`config.mk`:
```
export PLATFORM = asap7
export DESIGN_NAME = seq_booth_multiplier_flat
export DESIGN_NICKNAME = d
export VERILOG_FILES = /design/src/rtl/mult_pkg.sv /design/src/rtl/seq_booth_multiplier_if.sv /design/src/rtl/booth_addsub32.sv /design/src/rtl/seq_booth_multiplier.sv /design/src/flat_wrapper.sv
export SDC_FILE = /design/constraint.sdc
export NUM_CORES = 1
export LEC_CHECK = 0
export BUFFER_PORTS_ARGS = -buffer_cell BUFx4_ASAP7_75t_R
export CORE_MARGIN = 1
export CORE_UTILIZATION = 23
export CORNER = TC
export DETAILED_ROUTE_END_ITERATION = 7
export HOLD_SLACK_MARGIN = 6.0
export SYNTH_ARGS = -nofsm -noshare
export SYNTH_HDL_FRONTEND = slang
export SYNTH_SLANG_ARGS = --single-unit
```
`constraint.sdc`:
```
# times in ps, capacitances in fF
create_clock -name clk -period 1100 [get_ports clk]
set_input_delay 110 -clock clk [delete_from_list [all_inputs] [get_ports clk]]
set_output_delay 110 -clock clk [all_outputs]
set_load 1 [all_outputs]
```
`src/rtl/mult_pkg.sv`:
```
// Shared types for the sequential Booth multiplier: FSM states, Booth
// operation codes and the default operand width.
package mult_pkg;

    localparam int DEFAULT_WIDTH = 32;

    typedef enum logic [1:0] {
        IDLE,
        RUN,
        DONE
    } state_t;

    typedef enum logic [1:0] {
        OP_NOP,
        OP_ADD,
        OP_SUB
    } booth_op_t;

    // Radix-2 Booth recoding of the current multiplier bit pair {q0, q-1}.
    function automatic booth_op_t booth_decode(input logic q0, input logic q_m1);
        case ({q0, q_m1})
            2'b01:   return OP_ADD;
            2'b10:   return OP_SUB;
            default: return OP_NOP;
        endcase
    endfunction

endpackage

```
`src/rtl/seq_booth_multiplier_if.sv`:
```
// Request/result bundle of the sequential Booth multiplier; the master
// issues start with operands, the slave reports busy/done/product.
interface seq_booth_multiplier_if
    import mult_pkg::*;
#(
    parameter int WIDTH = DEFAULT_WIDTH
);
    logic               start;
    logic [WIDTH-1:0]   a;
    logic [WIDTH-1:0]   b;
    logic               busy;
    logic               done;
    logic [2*WIDTH-1:0] product;

    modport master (
        output start, a, b,
        input  busy, done, product
    );

    modport slave (
        input  start, a, b,
        output busy, done, product
    );
endinterface

```
`src/rtl/booth_addsub32.sv`:
```
// Plain ripple adder with carry-in; subtraction is done by the caller
// passing the inverted operand with cin=1.
module booth_addsub32
    import mult_pkg::*;
#(
    parameter int WIDTH = DEFAULT_WIDTH + 1
) (
    input  logic [WIDTH-1:0] a,
    input  logic [WIDTH-1:0] b,
    input  logic             cin,
    output logic [WIDTH-1:0] sum,
    output logic             cout,
    output logic             overflow
);
    logic [WIDTH:0] full;

    assign full     = {1'b0, a} + {1'b0, b} + {{WIDTH{1'b0}}, cin};
    assign sum      = full[WIDTH-1:0];
    assign cout     = full[WIDTH];
    assign overflow = (a[WIDTH-1] == b[WIDTH-1]) && (sum[WIDTH-1] != a[WIDTH-1]);
endmodule

```
`src/rtl/seq_booth_multiplier.sv`:
```
// Sequential radix-2 Booth multiplier: one add/sub-and-shift step per clock,
// WIDTH steps per product, with a one-cycle done pulse.
module seq_booth_multiplier
    import mult_pkg::*;
#(
    parameter int WIDTH = DEFAULT_WIDTH
) (
    input  logic                 clk,
    input  logic                 rst_n,
    seq_booth_multiplier_if.slave bus
);
    localparam int CW = $clog2(WIDTH + 1);

    state_t             state;
    state_t             next_state;
    logic               load;
    logic               step;
    logic               busy;
    logic               done;

    logic [WIDTH:0]     m;
    logic [WIDTH:0]     acc;
    logic [WIDTH-1:0]   q;
    logic               q_m1;
    logic [CW-1:0]      count;
    logic [2*WIDTH-1:0] product;

    booth_op_t          op;
    logic               sub;
    logic [WIDTH:0]     addend;
    logic [WIDTH:0]     sum;
    logic [WIDTH:0]     acc_new;
    logic [WIDTH:0]     acc_shift;
    logic [WIDTH-1:0]   q_shift;
    logic               cout;
    logic               ovf;
    logic               addsub_unused;

    always_ff @(posedge clk or negedge rst_n) begin
        if (!rst_n) state <= IDLE;
        else        state <= next_state;
    end

    // DONE accepts a new start directly so back-to-back products lose no cycle.
    always_comb begin
        next_state = state;
        load       = 1'b0;
        step       = 1'b0;
        busy       = 1'b0;
        done       = 1'b0;
        case (state)
            IDLE: begin
                if (bus.start) begin
                    next_state = RUN;
                    load       = 1'b1;
                end
            end
            RUN: begin
                busy = 1'b1;
                step = 1'b1;
                if (count == CW'(1)) next_state = DONE;
            end
            DONE: begin
                done = 1'b1;
                if (bus.start) begin
                    next_state = RUN;
                    load       = 1'b1;
                end else begin
                    next_state = IDLE;
                end
            end
            default: next_state = IDLE;
        endcase
    end

    assign op     = booth_decode(q[0], q_m1);
    assign sub    = (op == OP_SUB);
    assign addend = sub ? ~m : m;

    booth_addsub32 #(.WIDTH(WIDTH + 1)) u_addsub (
        .a        (acc),
        .b        (addend),
        .cin      (sub),
        .sum      (sum),
        .cout     (cout),
        .overflow (ovf)
    );

    // The extra accumulator bit absorbs the -2^(WIDTH-1) multiplicand case.
    assign addsub_unused = cout ^ ovf;
    assign acc_new       = (op == OP_NOP) ? acc : sum;
    assign acc_shift     = {acc_new[WIDTH], acc_new[WIDTH:1]};
    assign q_shift       = {acc_new[0], q[WIDTH-1:1]};

    always_ff @(posedge clk or negedge rst_n) begin
        if (!rst_n) begin
            m       <= '0;
            acc     <= '0;
            q       <= '0;
            q_m1    <= 1'b0;
            count   <= '0;
            product <= '0;
        end else if (load) begin
            m     <= {bus.a[WIDTH-1], bus.a};
            acc   <= '0;
            q     <= bus.b;
            q_m1  <= 1'b0;
            count <= CW'(WIDTH);
        end else if (step) begin
            acc   <= acc_shift;
            q     <= q_shift;
            q_m1  <= q[0];
            count <= count - CW'(1);
            if (count == CW'(1)) product <= {acc_shift[WIDTH-1:0], q_shift};
        end
    end

    assign bus.busy    = busy;
    assign bus.done    = done;
    assign bus.product = product;
endmodule

```
`src/flat_wrapper.sv`:
```
// flat-port wrapper written by rule: the top's interface ports become plain ports
module seq_booth_multiplier_flat import mult_pkg::*;
#(
    parameter int WIDTH = DEFAULT_WIDTH
)
  (clk, rst_n, bus_start, bus_a, bus_b, bus_busy, bus_done, bus_product);
  seq_booth_multiplier_if #(.WIDTH(WIDTH)) bus_i ();
  input  logic clk;
  input  logic rst_n;
  input wire logic [$bits(bus_i.start)-1:0] bus_start;
  input wire logic [$bits(bus_i.a)-1:0] bus_a;
  input wire logic [$bits(bus_i.b)-1:0] bus_b;
  output wire logic [$bits(bus_i.busy)-1:0] bus_busy;
  output wire logic [$bits(bus_i.done)-1:0] bus_done;
  output wire logic [$bits(bus_i.product)-1:0] bus_product;
  assign bus_i.start = bus_start;
  assign bus_i.a = bus_a;
  assign bus_i.b = bus_b;
  assign bus_busy = bus_i.busy;
  assign bus_done = bus_i.done;
  assign bus_product = bus_i.product;
  seq_booth_multiplier #(.WIDTH(WIDTH)) u_core (.clk(clk), .rst_n(rst_n), .bus(bus_i));
endmodule
```
==> results.rst, run 1 <==
.. list-table::
   :header-rows: 1

   * - Metric
     - Value
   * - CTS root buf
     - BUFx8_ASAP7_75t_R
   * - Kind of start point of the critical path
     - flop
   * - Floorplan Core Area
     - 858 um^2
   * - Commonest register cell after synthesis
     - DFFASRHQNx1_ASAP7_75t_R
   * - Total CTS buffers
     - 17
   * - Fraction of synthesized cell area taken by the top area cell type
     - 32.1%
   * - Largest fanout on the critical path
     - 40
   * - Clk sink count
     - 169
   * - 1st-iter DRT viols
     - between 400 and 500
   * - Maximum buffer depth of the clock tree
     - 2
   * - Total count of max-transition violations in the final report
     - 0
   * - Half-perimeter wire length of the detailed placement result
     - 3.95 mm
   * - Worst Path Class, Setup
     - reg2reg
   * - Residual antenna-violating net count after detailed routing
     - 0
   * - Type of the tightest min-delay check
     - in2async
   * - Clock tree skew after final layout
     - 8.62 ps
   * - Final setup viols
     - 0
   * - Non-filler cells, final
     - 2022
   * - Antenna Cells
     - 0
   * - Total standard cell area after synthesis
     - 200 um^2
   * - Number of nets in the final layout
     - 1808
   * - Drc violations
     - 0
   * - CTS Hold Buffers Added
     - 0
   * - Main area contributors after synthesis
     - DFFASRHQNx1_ASAP7_75t_R 32%, AO21x1_ASAP7_75t_R 9.9%, XNOR2x2_ASAP7_75t_R 5.4%
   * - Synthesized netlist cell count
     - 1539
   * - Ratio of cells with drive above 1 in the final layout
     - 32.5%
   * - CP Launch Point
     - u_core.q[0]$_DFFE_PN0P_
   * - Maximum operating frequency
     - ~1.5 GHz
   * - Yosys top cell by area
     - DFFASRHQNx1_ASAP7_75t_R
   * - Least setup slack across all paths after layout
     - 424 ps
   * - Last weighted congestion value of the routability-driven placer
     - between 0.5 and 0.6
   * - Critical R2R Launch
     - u_core.q[0]$_DFFE_PN0P_
   * - Vias per Instance
     - just under 8
   * - Die outline area
     - 991 um^2
   * - Top cells by instance count after synthesis
     - 226 x AO21x1_ASAP7_75t_R, 169 x DFFASRHQNx1_ASAP7_75t_R, 163 x INVx1_ASAP7_75t_R
   * - Vertical die dimension
     - 31.5 um
   * - Number of levels the H-tree was split into
     - 4
   * - Overall fraction of global-route tracks in use
     - 6.71%
   * - Final instance area
     - 226 um^2
   * - Final Critical Period
     - 676 ps
   * - Cell with the most instances after synthesis
     - AO21x1_ASAP7_75t_R
   * - CP endpoint kind
     - flop
   * - Synthesized area per cell
     - 0.130 um^2
   * - Largest voltage drop on the vdd net
     - 0.000897 V
   * - Hold Vio Cnt, Final
     - 0
   * - Filler cell count in the final layout
     - 3828
   * - Setup TNS
     - 0 ps
   * - Number of global-route vias before repair
     - 14.2k
   * - Dpl cells
     - approximately 2.0k
   * - Tcrit/Tclk final
     - 61.4%
   * - Post-synthesis async set-or-reset flop share
     - 100%
   * - Setup repair after global routing missed its margin
     - no
   * - Flop and latch count out of synthesis
     - 169
   * - Clock insertion delay at the later pin of the skew report
     - 85 ps
   * - Global-route congestion overflow total
     - 0
   * - Routed WL per cell
     - roughly 2.8 um
   * - Critical path required time
     - roughly 1200 ps
   * - Effective utilization at floorplan
     - 23.3%
   * - Total of buffers placed on input and output ports
     - ~130
   * - Tightest Pin Transition
     - 284 ps
   * - Sequence of cells on the critical path
     - INVx2, AND2x2, AO21x1, NAND2x1, OR4x1, OA211x2, AO21x2, AO21x2, OR3x1, OA211x2, FAx1, INVx1, AO21x1, OA211x2, AO21x1
   * - Worst path slowest cell
     - AND2x2_ASAP7_75t_R
   * - Overall die width
     - approximately 31 um
   * - CTS clock-pin slew for the worst setup and hold paths
     - 15 ps
   * - Areal power density over the cells
     - 1460 mW/mm^2
   * - Count of max-cap constraint violations
     - 0
   * - Run status
     - complete, no violations
   * - DP Worst Slack
     - 440 ps
   * - Quantity of gates resized following cts
     - 0
   * - Peak per-stage delay on the critical path
     - 112 ps
   * - Number of distinct library cells after synthesis
     - between 50 and 60
   * - Number of warnings printed during yosys synthesis
     - 1
   * - Design Power
     - 0.330 mW
   * - Max_slew headroom
     - a little under an eighth
   * - Number of primary I/O pins
     - 133
   * - Synthesis-to-layout area growth
     - 13.3%
   * - Clock tree from TritonCTS
     - done
   * - Placement Rows
     - 108
   * - Post-CTS Setup Repair Bufs
     - 0
   * - Via total after detailed routing
     - 16.0k
   * - Largest net degree at the start of global routing
     - 76
   * - Global-route wire length before repair
     - 8.32 mm
   * - Area after detailed placement
     - 219 um^2
   * - Share of synthesized area occupied by flip-flops and latches
     - 32.1%
   * - Final WL
     - 5.61 mm
   * - Leakage power
     - 227 nW
   * - CP Data Arrival Time
     - roughly 750 ps
   * - Initial DRT Pass Iterations
     - 4
## routing by layer
metal  wire, um  up-vias  global-route usage (%)
M5          141        2                    1.41
M7            0        -                       0
M1            -     5668                       -
M3         2760     1067                    13.7
M6            0        0                       0
M4          545      144                    2.17
M2         2170     9096                    15.4
## stage by stage
step	utilization [%]	hold WS, ps
after floorplan	-	67.9
after global placement	25.5	71.1
after detailed placement	25.5	71.2
after CTS	26.4	40.4
after global routing	26.4	33.5
final	26.4	35.7
## logic make-up (layout without fill, tap and decap cells)
kind of cell	Yosys count	in the layout	share of synthesized area (%)
AOI/OAI and AO/OA	559	559	31.4
and+or+nand+nor	402	402	18.8
buffers and inverters	302	346	9.21
DFF	169	169	32.1
xor gates and xnor gates	100	100	8.06
adders and majority gates	6	6	0.467
other	1	169	0.0219
## cell usage in the layout, fill, tap and decap left out, drive strengths merged, types with 29 or more instances in the layout
cell type,synthesis,routed
AND3,69,69
NOR2,40,40
OA211,70,70
AND4,41,41
INV,166,176
DFFASRHQN,169,169
XNOR2,71,71
AO21,229,229
TIEHI,1,169
NAND2,58,58
OR3,51,51
XOR2,29,29
AOI21,29,29
OR4,34,34
AND2,63,63
OA21,84,84
BUF,136,168
## path summary, 6_finish.rpt
path                                                 endpoint  slack, ps  cells past startpoint
max in group asynchronous            u_core.q[12]$_DFFE_PN0P_        880                      2
max reg2reg                u_core.bus.product[63]$_DFFE_PN0P_        424                     15
max                        u_core.bus.product[63]$_DFFE_PN0P_        424                     15
min in group clk                     u_core.m[30]$_DFFE_PN0P_         54                      2
min                        u_core.bus.product[41]$_DFFE_PN0P_         36                      1
min reg2reg                u_core.bus.product[14]$_DFFE_PN0P_         70                      2
## sequential cells by signal (all words and copies together), names as in the netlist
register,cells
u_core.bus.product,64
u_core.count,6
u_core.q,32
u_core.state,2
u_core.m,32
u_core.q_m1,1
u_core.acc,32
## where the power goes
part	internal, mW	switching [mW]
Clock	0.115	0.0862
Sequential	0.112	0
Combinational	0.00558	0.00986
## worst max-delay path: cells and delay by family, from the launching register on
kind / cells / cell delay (ps)
fa+ha+maj: 1 / 25
buf+inv: 2 / 69
simple gates: 4 / 198
compound gates: 8 / 285
flops: 1 / 65
## layout make-up
class / instances / area [um^2] / area share, %
Sequential cell: 169 / 64.1 / 28.3
Clock buffer: 19 / 5.69 / 2.51
Tie cell: 169 / 7.39 / 3.26
Tap cell: 271 / 7.90 / 3.49
Multi-Input combinational cell: 1067 / 117 / 51.8
Timing Repair Buffer: 149 / 15.1 / 6.69
Clock inverter: 12 / 1.55 / 0.682
Inverter: 166 / 7.36 / 3.25
Power figures use the tool's default switching activity.
==> run 2, diff against run 1 <==
==> constraint.sdc (replaced) <==
# times in ps, capacitances in fF
create_clock -name clk -period 690 [get_ports clk]
set_input_delay 69 -clock clk [delete_from_list [all_inputs] [get_ports clk]]
set_output_delay 69 -clock clk [all_outputs]
set_load 1 [all_outputs]
==> run 2 against run 1 <==
Compared with the run above:
- critical path depth rose by 1
- cell area rose by 0.77%
- setup slack got worse by 380 ps
- via count rose by 0.48%
- utilization rose by 0.20 points
- routed wire length rose by 0.91%
- clock-buffer cell count rose by 1
- register-to-register slack got worse by 380 ps
- clock skew rose by 0.57 ps
- global-route usage rose by 0.070 points
- flip-flop and latch count did not move
- critical path type unchanged
- critical endpoint unchanged
==> results.rst, run 2 (synthesis gave the netlist of run 1 again) <==
.. list-table::
   :header-rows: 1

   * - Metric
     - Value
   * - Worst Path Class, Setup
     - reg2reg
   * - Final WL
     - 5.66 mm (+0.91%)
   * - Vertical die dimension
     - 31.5 um (unchanged)
   * - Setup TNS
     - 0 ps (unchanged)
   * - Switching portion of total power
     - 29.2% (+0.11 points)
   * - DP Worst Slack
     - 56.2 ps (-384 ps)
   * - CP Data Arrival Time
     - 722 ps (-27 ps)
   * - Synthesis-to-layout area growth
     - 14.2%
   * - Vias per Instance
     - 7.85 (-0.60%)
   * - Leakage power
     - 231 nW (+1.5%)
   * - Ratio of cells with drive above 1 in the final layout
     - 33.3% (+0.84 points)
   * - Flop pwr share
     - 33.7% (-0.4 points)
   * - Type of the tightest min-delay check
     - in2reg
   * - Final instance area
     - 228 um^2 (+0.77%)
   * - Least setup slack across all paths after layout
     - 44.0 ps (-380 ps)
   * - Number of primary I/O pins
     - 133 (unchanged)
   * - Sequence of cells on the critical path
     - INVx2, BUFx6f, NAND2x2, OA31x2, AOI21x1, OR4x1, OA211x2, AO21x2, AO21x2, OR3x1, OA211x2, FAx1, INVx1, AO21x1, OA211x2, AO21x1
   * - Number of global-route vias before repair
     - 14.3k (+1.1%)
   * - Count of max-cap constraint violations
     - 0 (unchanged)
   * - Worst-case register-to-register setup slack
     - 44 ps (-380 ps)
   * - 1st-iter DRT viols
     - 461 (+1.8%)
   * - Combinational Power Share
     - 5.0% (+0.3 points)
   * - Hold Vio Cnt, Final
     - 0 (unchanged)
   * - Part of the total power dissipated in the clock network
     - 61.3% (+0.2 points)
   * - Last weighted congestion value of the routability-driven placer
     - 0.598 (+5.2%)
   * - Final setup viols
     - 0 (unchanged)
   * - Largest net degree at the start of global routing
     - 103 (+36%)
   * - Global-route congestion overflow total
     - 0 (unchanged)
   * - Largest fanout on the critical path
     - 56 (+40%)
   * - Maximum operating frequency
     - 1.55 GHz (+4.6%)
   * - Register containing the most flip-flops in the final layout
     - u_core.bus.product
   * - Die outline area
     - 991 um^2 (unchanged)
   * - Antenna Cells
     - 0 (unchanged)
   * - CP endpoint kind
     - flop
   * - Critical path required time
     - 766 ps (-408 ps)
   * - Commonest non-fill, non-tap cells in the layout
     - 226 x AO21x1_ASAP7_75t_R, 169 x DFFASRHQNx1_ASAP7_75t_R, 169 x TIEHIx1_ASAP7_75t_R
   * - Number of nets in the final layout
     - 1829 (+1.2%)
   * - Tcrit/Tclk final
     - 93.6% (+32 points)
   * - Endpoint with the worst hold slack
     - u_core.q[18]$_DFFE_PN0P_
   * - Hold Path Cell Cnt
     - 2
   * - Placement Rows
     - 108 (unchanged)
   * - Worst hold start
     - bus_b[18]
   * - Global-route wire length before repair
     - 8.36 mm (+0.50%)
   * - Setup repair after global routing missed its margin
     - no
   * - Clock tree from TritonCTS
     - done
   * - Critical R2R Launch
     - u_core.q[0]$_DFFE_PN0P_
   * - Total CTS buffers
     - 17 (unchanged)
   * - Post-CTS Setup Repair Bufs
     - 0 (unchanged)
   * - Routed WL per cell
     - 2.77 um (-0.18%)
   * - Total count of max-transition violations in the final report
     - 0 (unchanged)
   * - Clock tree skew after final layout
     - 9.19 ps (+0.572 ps)
   * - Drc violations
     - 0 (unchanged)
   * - Worst-case reg-to-reg path depth
     - 16 (+1)
   * - Half-perimeter wire length of the detailed placement result
     - 3.95 mm (-0.19%)
   * - Effective utilization at floorplan
     - 23.3% (unchanged)
   * - Maximum buffer depth of the clock tree
     - 2 (unchanged)
   * - CTS clock-pin slew for the worst setup and hold paths
     - 15 ps (about the same)
   * - Total of buffers placed on input and output ports
     - 132 (unchanged)
   * - Peak per-stage delay on the critical path
     - 81 ps (-31 ps)
   * - Flip-flop count of the largest register after layout
     - 64 (unchanged)
   * - Run status
     - complete, no violations
   * - Initial DRT Pass Iterations
     - 4 (unchanged)
   * - Quantity of gates resized following cts
     - 0 (unchanged)
   * - Overall fraction of global-route tracks in use
     - 6.78% (+0.070 points)
   * - Kind of start point of the critical path
     - flop
   * - Area after detailed placement
     - 220 um^2 (+0.35%)
   * - Largest voltage drop on the vdd net
     - 0.00151 V (+69%)
   * - Net switching power
     - 0.156 mW (+62%)
   * - Via total after detailed routing
     - 16.1k (+0.48%)
   * - Overall die width
     - 31.5 um (unchanged)
   * - Areal power density over the cells
     - 2330 mW/mm^2 (+60%)
   * - Floorplan Core Area
     - 858 um^2 (unchanged)
   * - Tightest Pin Transition
     - 286 ps (+1.92 ps)
   * - Clock insertion delay at the later pin of the skew report
     - 87 ps (about the same)
   * - CTS root buf
     - BUFx8_ASAP7_75t_R
   * - Number of levels the H-tree was split into
     - 4 (unchanged)
   * - Most common library cell in the layout ignoring fill and taps
     - AO21x1_ASAP7_75t_R
   * - Worst path slowest cell
     - NAND2x2_ASAP7_75t_R
   * - Final Critical Period
     - 646 ps (-29.5 ps)
   * - Worst r2r dst
     - u_core.bus.product[63]$_DFFE_PN0P_
   * - Most used cell along the critical path
     - OA211x2_ASAP7_75t_R
   * - Internal
     - 0.376 mW (+61%)
   * - Residual antenna-violating net count after detailed routing
     - 0 (unchanged)
   * - Max_slew headroom
     - 10.7% (-0.60 points)
   * - Clk sink count
     - 169 (unchanged)
run 2: power by group through the flow:
| stage | combinational [mW] | clock (mW) | sequential [mW] |
|---|---|---|---|
| 2_1_floorplan | 0.00749 | 0 | 0.183 |
| 3_3_place_gp | 0.0250 | 0 | 0.183 |
| 3_5_place_dp | 0.0251 | 0 | 0.183 |
| 4_1_cts | 0.0262 | 0.330 | 0.179 |
| 5_1_grt | 0.0290 | 0.340 | 0.179 |
| 6_report | 0.0268 | 0.326 | 0.179 |
run 2: what timing repair did:
action,in CTS,in global routing
endpoints found under the setup margin,0,0
hold buffers,11,1
hold endpoints to repair,28,3
run 2: worst max-delay path by stage:
stage	to	start	cells past startpoint
after detailed placement	u_core.bus.product[63]$_DFFE_PN0P_	u_core.q[0]$_DFFE_PN0P_	16
final	u_core.bus.product[63]$_DFFE_PN0P_	u_core.q[0]$_DFFE_PN0P_	16
after global placement	u_core.bus.product[63]$_DFFE_PN0P_	u_core.q[0]$_DFFE_PN0P_	16
after CTS	u_core.bus.product[63]$_DFFE_PN0P_	u_core.q[0]$_DFFE_PN0P_	16
after global routing	u_core.bus.product[63]$_DFFE_PN0P_	u_core.q[0]$_DFFE_PN0P_	16
after floorplan	u_core.bus.product[57]$_DFFE_PN0P_	u_core.q[0]$_DFFE_PN0P_	15
run 2: metal layers:
metal	global-route usage, %	wire length (um)	vias to the layer above
M2	15.2	2110	9109
M7	0	0	-
M4	2.54	610	145
M3	14.0	2820	1092
M1	-	-	5708
M5	1.25	125	0
M6	0	0	0
run 2: cell type report:
| type | instances | area, um^2 |
|---|---|---|
| multi-input cells | 1067 | 117 |
| clock buffers | 20 | 5.79 |
| well taps | 271 | 7.90 |
| clock inverters | 12 | 1.11 |
| fillers | 3841 | 630 |
| tie cells | 169 | 7.39 |
| flip-flops and latches | 169 | 64.1 |
| inverters | 166 | 7.36 |
| repair buffers | 170 | 17.2 |
run 2: metrics by stage:
step	std cells	utilization [%]	hold WS, ps	total power [mW]
2_1_floorplan	1707	-	47.8	0.191
3_3_place_gp	1999	25.6	70.2	0.208
3_5_place_dp	1999	25.6	70.8	0.208
4_1_cts	2042	26.5	6.05	0.535
5_1_grt	2044	26.6	6.18	0.548
6_report	2044	26.6	13.0	0.532
run 2: worst max-delay path, delay by kind of cell (launching register included):
kind	cells	cell delay (ps)
compound gates	9	316
fa+ha+maj	1	25
buf+inv	3	63
flops	1	63
simple gates	3	150
==> run 3, diff against run 2 <==
--- a/config.mk
+++ b/config.mk
@@ -7,10 +7,12 @@
 export LEC_CHECK = 0
 export BUFFER_PORTS_ARGS = -buffer_cell BUFx4_ASAP7_75t_R
 export CORE_MARGIN = 1
-export CORE_UTILIZATION = 23
+export CORE_UTILIZATION = 60
 export CORNER = TC
 export DETAILED_ROUTE_END_ITERATION = 7
 export HOLD_SLACK_MARGIN = 6.0
+export MAX_ROUTING_LAYER = M5
+export PLACE_DENSITY = 0.82
 export SYNTH_ARGS = -nofsm -noshare
 export SYNTH_HDL_FRONTEND = slang
 export SYNTH_SLANG_ARGS = --single-unit
==> run 3 against run 2 <==
Compared with the run above:
- sequential share of layout area up 0.78 points
- register-to-register slack worse by 10 ps
- combinational power down 6%
- clock skew down 1.5 ps
- setup slack worse by 10 ps
- critical endpoint unchanged
- highest routed layer unchanged
==> results.rst, run 3 (synthesis gave the netlist of run 1 again) <==
.. list-table::
   :header-rows: 1

   * - Metric
     - Value
   * - Setup repair after global routing missed its margin
     - no
   * - M3 track demand over resource
     - 25.6% (+12 points)
   * - Number of primary I/O pins
     - 133 (unchanged)
   * - Synthesis-to-layout area growth
     - 11.1%
   * - 1st-iter DRT viols
     - 469 (+1.7%)
   * - Count of max-cap constraint violations
     - 0 (unchanged)
   * - Top Usage Layer GRT
     - M2
   * - Flip-flop count of the largest register after layout
     - 64 (unchanged)
   * - M4 Track Usage GR
     - 3.53% (+1.0 points)
   * - Worst r2r dst
     - u_core.bus.product[63]$_DFFE_PN0P_
   * - Hold Vio Cnt, Final
     - 0 (unchanged)
   * - Vias per Instance
     - 8.32 (+6.0%)
   * - Post-CTS Setup Repair Bufs
     - 0 (unchanged)
   * - Final setup viols
     - 0 (unchanged)
   * - Largest net degree at the start of global routing
     - 90 (-13%)
   * - Overall fraction of global-route tracks in use
     - 17.3% (+11 points)
   * - Setup TNS
     - 0 ps (unchanged)
   * - Worst path slowest cell
     - BUFx3_ASAP7_75t_R
   * - Sequence of cells on the critical path
     - BUFx3, AO221x1, OA31x2, AOI21x1, OR4x1, OA211x2, AO21x2, AO21x2, OR3x1, OA211x2, FAx1, INVx1, AO21x1, OA211x2, AO21x1
   * - Vertical die dimension
     - 20.3 um (-36%)
   * - Design Power
     - 0.454 mW (-15%)
   * - Clock tree from TritonCTS
     - done
   * - Largest fanout on the critical path
     - 58 (+3.6%)
   * - Maximum buffer depth of the clock tree
     - 2 (unchanged)
   * - Clock insertion delay at the later pin of the skew report
     - 88 ps (+2 ps)
   * - Max_slew headroom
     - 11.3% (+0.54 points)
   * - Clk sink count
     - 169 (unchanged)
   * - Final WL
     - 4.60 mm (-19%)
   * - Tcrit/Tclk final
     - 95.1% (+1.5 points)
   * - Type of the tightest min-delay check
     - in2reg
   * - Register containing the most flip-flops in the final layout
     - u_core.bus.product
   * - Run status
     - complete, no violations
   * - Number of nets in the final layout
     - 1824 (-0.27%)
   * - Half-perimeter wire length of the detailed placement result
     - 3.26 mm (-17%)
   * - Commonest non-fill, non-tap cells in the layout
     - 226 x AO21x1_ASAP7_75t_R, 169 x DFFASRHQNx1_ASAP7_75t_R, 169 x TIEHIx1_ASAP7_75t_R
   * - Global-route wire length before repair
     - 7.09 mm (-15%)
   * - Placement Rows
     - 67 (-38%)
   * - Last weighted congestion value of the routability-driven placer
     - 0.698 (+17%)
   * - CP Launch Point
     - u_core.q_m1$_DFFE_PN0P_
   * - Critical R2R Launch
     - u_core.q_m1$_DFFE_PN0P_
   * - Drc violations
     - 0 (unchanged)
   * - Antenna Cells
     - 0 (unchanged)
   * - Crit path buf inv count
     - 2 (-1)
   * - Logic depth of the worst path, buffers included
     - 15 (-1)
   * - M2 Use GR
     - 34.0% (+19 points)
   * - Floorplan Core Area
     - 329 um^2 (-62%)
   * - Residual antenna-violating net count after detailed routing
     - 0 (unchanged)
   * - Routed WL per cell
     - 2.42 um (-13%)
   * - Tightest Pin Transition
     - 284 ps (-1.71 ps)
   * - Overall die width
     - 20.3 um (-36%)
   * - Filler cell count in the final layout
     - 1756 (-54%)
   * - Largest voltage drop on the vdd net
     - 0.00179 V (+18%)
   * - CTS root buf
     - BUFx4_ASAP7_75t_R
   * - Areal power density over the cells
     - 2040 mW/mm^2 (-12%)
   * - CP Data Arrival Time
     - 734 ps (+12 ps)
   * - Most common library cell in the layout ignoring fill and taps
     - AO21x1_ASAP7_75t_R
   * - Effective utilization at floorplan
     - 60.7% (+37 points)
   * - Worst-case register-to-register setup slack
     - 34 ps (-10 ps)
   * - Leakage power
     - 225 nW (-2.4%)
   * - Worst Path Class, Setup
     - reg2reg
   * - Die outline area
     - 410 um^2 (-59%)
   * - Peak per-stage delay on the critical path
     - 82 ps (+2 ps)
   * - Critical path required time
     - 768 ps (+2 ps)
   * - Total CTS buffers
     - 17 (unchanged)
   * - CTS clock-pin slew for the worst setup and hold paths
     - 20 ps (+5 ps)
   * - Worst-case reg-to-reg path depth
     - 15 (-1)
   * - Maximum operating frequency
     - 1.52 GHz (-1.6%)
   * - Total count of max-transition violations in the final report
     - 0 (unchanged)
   * - Via total after detailed routing
     - 15.8k (-1.4%)
   * - Most used cell along the critical path
     - OA211x2_ASAP7_75t_R
   * - Kind of start point of the critical path
     - flop
   * - Clock tree skew after final layout
     - 7.74 ps (-1.45 ps)
   * - Final Critical Period
     - 656 ps (+10.4 ps)
   * - Number of levels the H-tree was split into
     - 4 (unchanged)
   * - Total of buffers placed on input and output ports
     - 132 (unchanged)
   * - Number of global-route vias before repair
     - 13.8k (-3.9%)
   * - CP endpoint kind
     - flop
   * - Initial DRT Pass Iterations
     - 4 (unchanged)
   * - Endpoint of the worst setup timing path
     - u_core.bus.product[63]$_DFFE_PN0P_
   * - Global-route congestion overflow total
     - 0 (unchanged)
   * - Ratio of cells with drive above 1 in the final layout
     - 33.1% (-0.25 points)
   * - Cell family contributing the most delay on the critical path
     - compound AO/OA/AOI/OAI gates
-- run 3: changes by cell type in the layout (fill, tap and decap cells not counted), moves of 2 or more --
cell                      previous run  this run
BUFx10_ASAP7_75t_R                   3        16
INVx3_ASAP7_75t_R                    5         1
BUFx3_ASAP7_75t_R                   22        19
BUFx16f_ASAP7_75t_R                 16         0
CKINVDCx5p33_ASAP7_75t_R             0         2
BUFx4_ASAP7_75t_R                  131       133
-- run 3: what timing repair did --
| item | in CTS | in global routing |
|---|---|---|
| gates resized for setup | 0 | 0 |
| hold buffers | 0 | 13 |
| setup endpoints to repair | 0 | 0 |
| hold endpoints to repair | 0 | 13 |
-- run 3: stage by stage --
| step | cells | hold WS, ps | setup slack, ps | util [%] | instance area, um^2 |
|---|---|---|---|---|---|
| 2_1_floorplan | 1707 | 47.8 | 114 | - | 207 |
| 3_3_place_gp | 1857 | 70.1 | 62.5 | 65.4 | 215 |
| 3_5_place_dp | 1857 | 70.2 | 57.9 | 65.4 | 215 |
| 4_1_cts | 1889 | 6.12 | 50.4 | 67.2 | 221 |
| 5_1_grt | 1902 | 6.27 | 20.1 | 67.4 | 222 |
| 6_report | 1902 | 10.2 | 33.7 | 67.4 | 222 |
-- run 3: per-layer routing --
metal  vias to the layer above  wire length (um)
M4                          91               708
M1                        5700                 -
M7                           -                 0
M5                           0                85
M3                        1382              2140
M2                        8660              1670
M6                           0                 0
-- run 3: worst min-delay path by stage --
stage	start	endpoint	slack [ps]	cells after the start
final	bus_b[29]	u_core.q[29]$_DFFE_PN0P_	10	2
after global routing	bus_b[10]	u_core.q[10]$_DFFE_PN0P_	6	2
after CTS	bus_b[28]	u_core.q[28]$_DFFE_PN0P_	6	2
after detailed placement	u_core.bus.product[35]$_DFFE_PN0P_	u_core.bus.product[35]$_DFFE_PN0P_	70	2
after global placement	u_core.bus.product[35]$_DFFE_PN0P_	u_core.bus.product[35]$_DFFE_PN0P_	70	2
after floorplan	rst_n	u_core.acc[0]$_DFFE_PN0P_	48	0
-- run 3: cell type report --
class                   count  area, um^2  share of cell area, %
flip-flops and latches    169        64.1                   28.9
tie cells                 169        7.39                   3.33
inverters                 166        7.35                   3.31
repair buffers            165        16.2                   7.31
multi-input cells        1067         117                   52.9
well taps                 134        3.91                   1.76
clock inverters            12        1.94                  0.873
clock buffers              20        3.79                   1.71
-- run 3: power by group --
part           switching, mW  internal [mW]  total, mW  leakage [nW]
logic                 0.0153        0.00978     0.0252           192
registers                  0          0.178      0.178          26.5
clock network          0.126          0.124      0.250          7.24
